## config.mk

```make
export PLATFORM = ihp-sg13g2
export DESIGN_NAME = uart_bus_arbiter
export DESIGN_NICKNAME = d
export VERILOG_FILES = /design/src/rtl/uart_bus_arbiter.sv
export SDC_FILE = /design/constraint.sdc
export NUM_CORES = 1
export LEC_CHECK = 0
export BUFFER_PORTS_ARGS = -buffer_cell sg13g2_buf_2
export CORE_UTILIZATION = 56
export CTS_CLUSTER_SIZE = 8
export DETAILED_ROUTE_END_ITERATION = 8
export PLACE_DENSITY = 0.87
export SETUP_SLACK_MARGIN = 0.15
export SLEW_MARGIN = 20
export SYNTH_ARGS = -nofsm -noshare
export SYNTH_HDL_FRONTEND = slang
export SYNTH_SLANG_ARGS = --single-unit
```

## constraint.sdc

```tcl
create_clock -name clock -period 3.6 [get_ports clock]
set_input_delay 0.54 -clock clock [delete_from_list [all_inputs] [get_ports clock]]
set_output_delay 0.54 -clock clock [all_outputs]
set_load 0.01 [all_outputs]
```

## src/rtl/uart_bus_arbiter.sv

```systemverilog
// Bus master for UART_Component: polls the control register, drains Rx bytes to one
// consumer and arbitrates two Tx byte streams round-robin onto the UART Tx buffer.
module uart_bus_arbiter #(
    parameter int SETUP_CYCLES = 2,
    parameter int READ_CYCLES  = 2,
    parameter int GAP_CYCLES   = 2,
    parameter int RX_AVAIL_BIT = 0,
    parameter int TX_BUSY_BIT  = 1
) (
    input  logic       clock,
    input  logic       reset,
    output logic       uart_cs,
    output logic       uart_rd,
    output logic       uart_wr,
    output logic [2:0] uart_addr,
    output logic [7:0] uart_in_data,
    input  logic [7:0] uart_out_data,
    input  logic [1:0] tx_valid,
    input  logic [7:0] tx_data0,
    input  logic [7:0] tx_data1,
    output logic [1:0] tx_ready,
    output logic       rx_valid,
    output logic [7:0] rx_data,
    input  logic       rx_ready
);

    localparam int CNT_W = 8;

    typedef enum logic [2:0] {
        S_IDLE,
        S_POLL,
        S_DECIDE,
        S_RX_RD,
        S_TX_SETUP,
        S_TX_STROBE,
        S_GAP
    } state_t;

    state_t           r_state;
    state_t           w_state_nxt;
    logic [CNT_W-1:0] r_cnt;

    logic       r_cs, r_rd, r_wr;
    logic [2:0] r_addr;
    logic [7:0] r_in_data;
    logic [1:0] r_tx_ready;
    logic       r_last_grant;
    logic       r_rx_valid;
    logic [7:0] r_rx_data;
    logic       r_stat_rx_avail;
    logic       r_stat_tx_busy;

    logic       w_cs_nxt, w_rd_nxt, w_wr_nxt;
    logic [2:0] w_addr_nxt;
    logic [7:0] w_in_data_nxt;
    logic [1:0] w_tx_ready_nxt;
    logic       w_last_grant_nxt;

    logic w_read_last, w_setup_last, w_gap_last;
    logic w_rx_go, w_tx_go, w_grant;

    assign w_read_last  = (r_cnt == CNT_W'(READ_CYCLES - 1));
    assign w_setup_last = (r_cnt == CNT_W'(SETUP_CYCLES - 1));
    assign w_gap_last   = (r_cnt == CNT_W'(GAP_CYCLES - 1));

    // Rx is checked first so a pending byte always beats a pending Tx write
    assign w_rx_go = r_stat_rx_avail && !r_rx_valid;
    assign w_tx_go = !r_stat_tx_busy && (tx_valid != 2'b00);
    assign w_grant = (tx_valid == 2'b11) ? ~r_last_grant : tx_valid[1];

    always_ff @(posedge clock or negedge reset) begin
        if (!reset) begin
            r_state <= S_IDLE;
            r_cnt   <= '0;
        end else begin
            r_state <= w_state_nxt;
            r_cnt   <= (w_state_nxt != r_state) ? '0 : r_cnt + 1'b1;
        end
    end

    always_comb begin
        w_state_nxt = r_state;
        case (r_state)
            S_IDLE:      w_state_nxt = S_POLL;
            S_POLL:      if (w_read_last) w_state_nxt = S_DECIDE;
            S_DECIDE: begin
                if (w_rx_go)      w_state_nxt = S_RX_RD;
                else if (w_tx_go) w_state_nxt = S_TX_SETUP;
                else              w_state_nxt = S_POLL;
            end
            S_RX_RD:     if (w_read_last) w_state_nxt = S_GAP;
            S_TX_SETUP:  if (w_setup_last) w_state_nxt = S_TX_STROBE;
            S_TX_STROBE: w_state_nxt = S_GAP;
            S_GAP:       if (w_gap_last) w_state_nxt = S_POLL;
            default:     w_state_nxt = S_IDLE;
        endcase
    end

    // Bus outputs are decoded from the next state so they are registered yet aligned to it
    always_comb begin
        w_cs_nxt         = 1'b1;
        w_rd_nxt         = 1'b1;
        w_wr_nxt         = 1'b1;
        w_addr_nxt       = r_addr;
        w_in_data_nxt    = r_in_data;
        w_tx_ready_nxt   = 2'b00;
        w_last_grant_nxt = r_last_grant;
        case (w_state_nxt)
            S_POLL: begin
                w_cs_nxt   = 1'b0;
                w_rd_nxt   = 1'b0;
                w_addr_nxt = 3'd0;
            end
            S_RX_RD: begin
                w_cs_nxt   = 1'b0;
                w_rd_nxt   = 1'b0;
                w_addr_nxt = 3'd1;
            end
            S_TX_SETUP:  w_cs_nxt = 1'b0;
            S_TX_STROBE: begin
                w_cs_nxt = 1'b0;
                w_wr_nxt = 1'b0;
            end
            default: ;
        endcase
        if (r_state == S_DECIDE && w_state_nxt == S_TX_SETUP) begin
            w_addr_nxt       = 3'd2;
            w_in_data_nxt    = w_grant ? tx_data1 : tx_data0;
            w_tx_ready_nxt   = w_grant ? 2'b10 : 2'b01;
            w_last_grant_nxt = w_grant;
        end
    end

    always_ff @(posedge clock or negedge reset) begin
        if (!reset) begin
            r_cs            <= 1'b1;
            r_rd            <= 1'b1;
            r_wr            <= 1'b1;
            r_addr          <= 3'd0;
            r_in_data       <= 8'd0;
            r_tx_ready      <= 2'b00;
            r_last_grant    <= 1'b1;
            r_rx_valid      <= 1'b0;
            r_rx_data       <= 8'd0;
            r_stat_rx_avail <= 1'b0;
            r_stat_tx_busy  <= 1'b0;
        end else begin
            r_cs         <= w_cs_nxt;
            r_rd         <= w_rd_nxt;
            r_wr         <= w_wr_nxt;
            r_addr       <= w_addr_nxt;
            r_in_data    <= w_in_data_nxt;
            r_tx_ready   <= w_tx_ready_nxt;
            r_last_grant <= w_last_grant_nxt;
            if (r_state == S_POLL && w_read_last) begin
                r_stat_rx_avail <= uart_out_data[RX_AVAIL_BIT];
                r_stat_tx_busy  <= uart_out_data[TX_BUSY_BIT];
            end
            if (r_state == S_RX_RD && w_read_last) begin
                r_rx_data  <= uart_out_data;
                r_rx_valid <= 1'b1;
            end else if (r_rx_valid && rx_ready) begin
                r_rx_valid <= 1'b0;
            end
        end
    end

    assign uart_cs      = r_cs;
    assign uart_rd      = r_rd;
    assign uart_wr      = r_wr;
    assign uart_addr    = r_addr;
    assign uart_in_data = r_in_data;
    assign tx_ready     = r_tx_ready;
    assign rx_valid     = r_rx_valid;
    assign rx_data      = r_rx_data;

endmodule

```

==> impl_metrics.yaml, run 1 <==
status:
  status: "finished clean"
global_routing:
  grt_pass1_vias: 1303
  grt_pass1_wl_um: 8400
  antenna_found_initial: 0
  track_usage: 0.0650
  grt_overflow: 0
  grt_max_degree: 9
sta:
  period_needed_ns: 1.35
  slew_headroom: 0.906
  layout_setup_ws_ns: 2.25
  setup_tns_ns: 0
  slew_violations: 0
  max_freq_mhz: 738
  clock_skew_ns: 0.00507
  drv_fanout: 0
  setup_viol: 0
  finalCritPeriodShare: 0.376
  hold_viol_final: 0
  worst_slew_pin_slew_ns: 0.236
  rsz0062_at_grt: "false"
clocking:
  clock_path_buffers: 2
  cts_root_buffer: "buf_4"
  clock-sinks: 38
  cts_post_setup_buffers_inserted: 0
  h-tree-depth: 3
  clk_pin_slew_ns: 0.04
  numCtsBuffers: 9
  post_cts_resized: 0
  clock_latency_ns: 0.22
  hold_buffers: 0
  cts_tree: "built"
drt:
  wl_metal4_um: 47
  vias: 1191
  drt-vias-per-instance: 5.78
  top_layer_used: "Metal4"
  drt-pass1-iter-count: 4
  drtIter0Drc: 58
  metal3_length_um: 2150
  wl_per_cell_um: 25.4
  wl_metal2_um: 3040
  route.detailed.drc: 0
  ant_nets: 0
  drt-total-wl_um: 5240
final_layout:
  final_nets: 235
  final_common_cell: "buf_2"
  num-fill-cells: 239
  drive_above_1_share: 0.325
  diodes: 0
  layout_common_cells: "buf_2 (52), dfrbpq_1 (38), mux2_1 (27)"
  synthToLayoutAreaGrowth_pct: 20.3
worst_setup_path:
  cp_max_fo: 8
  cp_data_arrival_time_ns: 1.46
  r2r_cells: 5
  path_class: "reg2reg"
  critPathLaunchType: "register"
  worstSetupEndpointType: "register"
  critPathRequiredTime_ns: 3.70
place:
  place_hpwl_um: 4260
  dp_slack_ns: 2.06
  io_buffer_count: 52
  gp_congestion: 0.575
hold_path:
  holdPathStages: 2
  min_path_type: "reg2reg"
power:
  cellPowerDensity_mw_per_mm2: 379
  internal-power_uw: 1090
  pwr-share-seq: 0.603
  switching_share: 0.225
  power.leakage_uw: 0.123
  pwr-share-clk: 0.131
  p_comb_frac: 0.266
  ir_worst_vdd_mv: 2.06
  p_switching_uw: 316
die:
  dieArea_sq_mm: 0.0119
  coreArea_sq_mm: 0.00527
  n_tap_cell: 0
  fp-row-count: 19
  io_pins: 54
  start_util: 0.583
  die_h_um: 109
  die_w_um: 109
synth:
  synth-seq-cells: 38
  synth_nets: 168
  synth_cell_types: 30
  syn_inst: 139
  synthesis.area_sq_mm: 0.00308
  syn_avg_cell_area_sq_um: 22.1
  yosysSeqAreaShare: 0.605
  yosys_warnings: 1
job:
  drv_cap: 0
-- routing by layer --
layer,vias to the layer above,global-route usage
Metal5,-,0
Metal4,0,0
Metal3,10,0.0948
Metal2,547,0.176
Metal1,634,-
-- registers in the layout (all words and copies together) (netlist names), 2 cells and up --
signal,cells
uart_addr,2
rx_data,8
tx_ready,2
uart_in_data,8
r_cnt,8
r_state,3
-- Yosys cell counts --
cell / number / area [sq um]
a21o_1: 1 / 12.7
a21oi_1: 3 / 27.2
a221oi_1: 1 / 14.5
and2_1: 5 / 45.4
and3_1: 1 / 12.7
and4_1: 1 / 14.5
buf_1: 6 / 43.5
buf_8: 1 / 23.6
dfrbpq_1: 38 / 1860
inv_1: 7 / 38.1
mux2_1: 27 / 490
mux2_2: 1 / 20.0
nand2_1: 5 / 36.3
nand2b_1: 5 / 45.4
nand2b_2: 1 / 14.5
nand3_1: 4 / 36.3
nand3b_1: 1 / 12.7
nand4_1: 1 / 10.9
nor2_1: 12 / 87.1
nor2b_1: 1 / 9.07
nor3_1: 1 / 9.07
nor3_2: 2 / 32.7
nor4_1: 1 / 10.9
nor4_2: 1 / 21.8
o21ai_1: 3 / 27.2
or2_2: 1 / 10.9
or4_1: 1 / 14.5
tielo: 1 / 7.26
xnor2_1: 1 / 14.5
xor2_1: 5 / 72.6
-- through the flow --
| step | cells | hold slack [ns] | cell area, sq um | power (uW) | util |
|---|---|---|---|---|---|
| after floorplan | 139 | 0.269 | 3080 | 1080 | - |
| after global placement | 195 | 0.284 | 3560 | 1210 | 0.675 |
| after detailed placement | 195 | 0.292 | 3560 | 1230 | 0.675 |
| after CTS | 206 | 0.303 | 3700 | 1420 | 0.702 |
| after global routing | 206 | 0.326 | 3700 | 1470 | 0.702 |
| final | 206 | 0.295 | 3700 | 1400 | 0.702 |
-- critical path, stage by stage (launching register included) --
cell and delay [ns]:
dfrbpq_1 0.20, or4_1 0.22, nor4_2 0.20, and3_1 0.20, buf_1 0.20, mux2_1 0.21
-- kinds of logic (layout without fill, tap and decap cells) --
logic type / Yosys count / after routing / synth area share
other: 1 / 1 / 0.00236
AO/OA/AOI/OAI: 8 / 8 / 0.0265
AND/OR/NAND/NOR: 44 / 44 / 0.138
multiplexers: 28 / 28 / 0.166
flip-flops: 38 / 38 / 0.605
buffers and inverters: 14 / 81 / 0.0342
XOR/XNOR: 6 / 6 / 0.0283
-- final cells by class --
type,count,area [sq um],share of cell area
clock inverter,2,10.9,0.00294
timing repair buffer,63,552,0.149
inverter,7,38.1,0.0103
tie,1,7.26,0.00196
sequential,38,1860,0.503
clock buffer,9,131,0.0353
multi-input combinational,86,1100,0.298
-- power groups by stage --
stage | combinational, uW | sequential, uW | clock (uW)
floorplan | 226 | 857 | 0
global placement | 366 | 846 | 0
detailed placement | 376 | 853 | 0
CTS | 378 | 847 | 190
global route | 411 | 857 | 204
finish | 373 | 845 | 184
-- worst paths after layout --
path | slack [ns] | endpoint | from
worst max-delay path | 2.25 | rx_data[1]$_DFFE_PN0P_ | r_cnt[6]$_DFF_PN0_
worst min-delay path | 0.29 | uart_addr[1]$_DFFE_PN0P_ | uart_addr[1]$_DFFE_PN0P_
worst max register to register | 2.25 | rx_data[1]$_DFFE_PN0P_ | r_cnt[6]$_DFF_PN0_
worst min register to register | 0.29 | uart_addr[1]$_DFFE_PN0P_ | uart_addr[1]$_DFFE_PN0P_
max in group asynchronous | 2.33 | uart_in_data[7]$_DFFE_PN0P_ | reset
min in group asynchronous | 0.51 | rx_data[3]$_DFFE_PN0P_ | reset
No activity file was read; power rests on OpenSTA's default activity.
==> inputs of run 2 (changes only) <==
- ABC_AREA: unset -> 1
- CORE_UTILIZATION: 56 -> 47
- PLACE_DENSITY: 0.87 -> 0.77
- clock period: 3.6 -> 1.09 ns (I/O delays scaled with it)
==> impl_metrics.yaml, run 2 <==
status:
  status: "finished clean"
drt:
  top_layer_used: "Metal4"
  wl_metal2_um: 3450
  drt-vias-per-instance: 5.10
  drt-pass1-iter-count: 4
  route.detailed.drc: 0
  ant_nets: 0
  metal3_length_um: 2430
  vias: 1417
  wl_per_cell_um: 21.5
  drtIter0Drc: 69
  drt-total-wl_um: 5970
  wl_metal4_um: 89
worst_setup_path:
  critPathMostFrequentCell: "nand2_2"
  worstSetupEndpointType: "register"
  crit_family: "simple AND/OR/NAND/NOR gates"
  cp_data_arrival_time_ns: 1.15
  max_stage_delay_ns: 0.20
  cp_cell_sequence: "inv_2 -> nor2_2 -> nand2_2 -> nor2_2 -> buf_1 -> nand2_2 -> inv_4 -> buf_8 -> nand2_2 -> nand3_1"
  cp_slowest_cell: "dfrbpq_1"
  path_class: "reg2reg"
  cp_max_fo: 5
  worst-path-buf-inv: 4
  critPathRequiredTime_ns: 1.20
  critPathLaunchType: "register"
synth:
  synthesis.area_sq_mm: 0.00310
  synth_top_flop_cell: "dfrbpq_1"
  synthTopCellsByArea: "dfrbpq_1 (60%), nand2_1 (7.3%), inv_1 (3.7%)"
  yosysTopAreaCellShare: 0.601
  synth_nets: 205
  yosysMostFrequentCell: "dfrbpq_1"
  syn_inst: 176
  syn_avg_cell_area_sq_um: 17.6
  synth-seq-cells: 38
  synth_cell_types: 21
  yosys_warnings: 1
  synth_top_area_cell: "dfrbpq_1"
  yosysSeqAreaShare: 0.601
  synth_common_cells: "dfrbpq_1 (38), nand2_1 (31), inv_1 (21), nand3_1 (11), o21ai_1 (11)"
sta:
  layout_setup_ws_ns: 0.0448
  hold_ws_ns: 0.0691
  period_needed_ns: 1.05
  slew_violations: 0
  rsz0062_at_grt: "true"
  max_freq_mhz: 957
  slew_headroom: 0.928
  drv_fanout: 0
  hold_viol_final: 0
  setup_viol: 0
  clock_skew_ns: 0.00534
  worst_slew_pin_slew_ns: 0.180
  finalCritPeriodShare: 0.959
place:
  io_buffer_count: 52
  placed_cells: 247
  dp_slack_ns: 0.0371
  gp_congestion: 0.492
  place_hpwl_um: 4160
global_routing:
  grt_pass1_wl_um: 9020
  grt_pass1_vias: 1517
  track_usage: 0.0606
  grt_overflow: 0
  grt_max_degree: 9
  antenna_found_initial: 0
power:
  ir_worst_vdd_mv: 15.1
  power.leakage_uw: 0.165
  p_total_uw: 5070
  cellPowerDensity_mw_per_mm2: 1190
final_layout:
  final_cells: 278
  final_core_util: 0.664
  synthToLayoutAreaGrowth_pct: 37.3
  layout_common_cells: "buf_2 (62), dfrbpq_1 (32), buf_1 (23)"
  final_common_cell: "buf_2"
  final_nets: 307
  drive_above_1_share: 0.471
  diodes: 0
clocking:
  clk_pin_slew_ns: 0.04
  cts_tree: "built"
  numCtsBuffers: 9
  cts_root_buffer: "buf_4"
  clock_latency_ns: 0.23
  clock-sinks: 38
  clock_path_buffers: 2
  h-tree-depth: 3
job:
  drv_cap: 0
die:
  die_w_um: 116
  io_pins: 54
  fp-row-count: 21
  n_tap_cell: 0
  die_h_um: 116
  coreArea_sq_mm: 0.00640
  start_util: 0.484
  dieArea_sq_mm: 0.0135
hold_path:
  min_path_type: "in2reg"
==> run 2: changes by cell type after synthesis, moves of 5 or more <==
cell     before  now
nand2_1       5   31
mux2_1       27    6
inv_1         7   21
nor3_1        1   10
nand2_2       0    8
o21ai_1       3   11
nand3_1       4   11
nor2_1       12    5
nor2_2        0    7
and2_1        5    0
buf_1         6    1
inv_2         0    5
==> run 2: stage by stage <==
stage	instance area, sq um	setup TNS [ns]
after detailed placement	3730	0
final	4250	0
after CTS	4080	0
after floorplan	3100	0
after global routing	4250	-0.0834
after global placement	3730	0
==> run 2: cells by family (layout without fill, tap and decap cells) <==
logic type,Yosys count,in the layout,synth area share
other cells,1,1,0.00234
simple gates,76,76,0.214
buf+inv,28,130,0.0557
mux,6,6,0.0352
xor+xnor,6,6,0.0281
compound gates,21,21,0.0638
flops,38,38,0.601
==> run 2: cell type report <==
| type | count | area, sq um |
|---|---|---|
| multi-input combinational | 109 | 1160 |
| clock buffer | 9 | 131 |
| timing repair buffer | 93 | 900 |
| clock inverter | 2 | 10.9 |
| inverter | 26 | 165 |
| fill | 316 | 2150 |
| tie | 1 | 7.26 |
| sequential | 38 | 1870 |
==> run 2: power breakdown <==
part	switching, uW	internal [uW]	total (uW)
Clock	302	307	610
Sequential	161	2600	2760
Combinational	884	816	1700
==> run 2: path summary, 6_finish.rpt <==
check | startpoint | to | slack, ns | cells past startpoint
max | r_state[1]$_DFF_PN0_ | uart_in_data[3]$_DFFE_PN0P_ | 0.04 | 10
min | rx_ready | rx_valid$_DFFE_PN0P_ | 0.07 | 2
max reg2reg | r_state[1]$_DFF_PN0_ | uart_in_data[3]$_DFFE_PN0P_ | 0.04 | 10
min reg2reg | uart_addr[1]$_DFFE_PN0P_ | uart_addr[1]$_DFFE_PN0P_ | 0.29 | 2
max in group asynchronous | reset | rx_data[1]$_DFFE_PN0P_ | 0.60 | 3
min in group asynchronous | reset | rx_data[5]$_DFFE_PN0P_ | 0.14 | 1
==> run 2: repair_timing <==
action                                 CTS  global route
setup endpoints to repair               27            34
endpoints found under the hold margin    0             0
hold buffers                             0             0
pin swaps                                6             9
setup buffers                           12             8
gates resized for setup                 23            23
==> run 2: layer usage <==
metal | vias to the layer above | global-route usage
Metal2 | 586 | 0.155
Metal3 | 32 | 0.0952
Metal1 | 799 | -
Metal4 | 0 | 0
Metal5 | - | 0
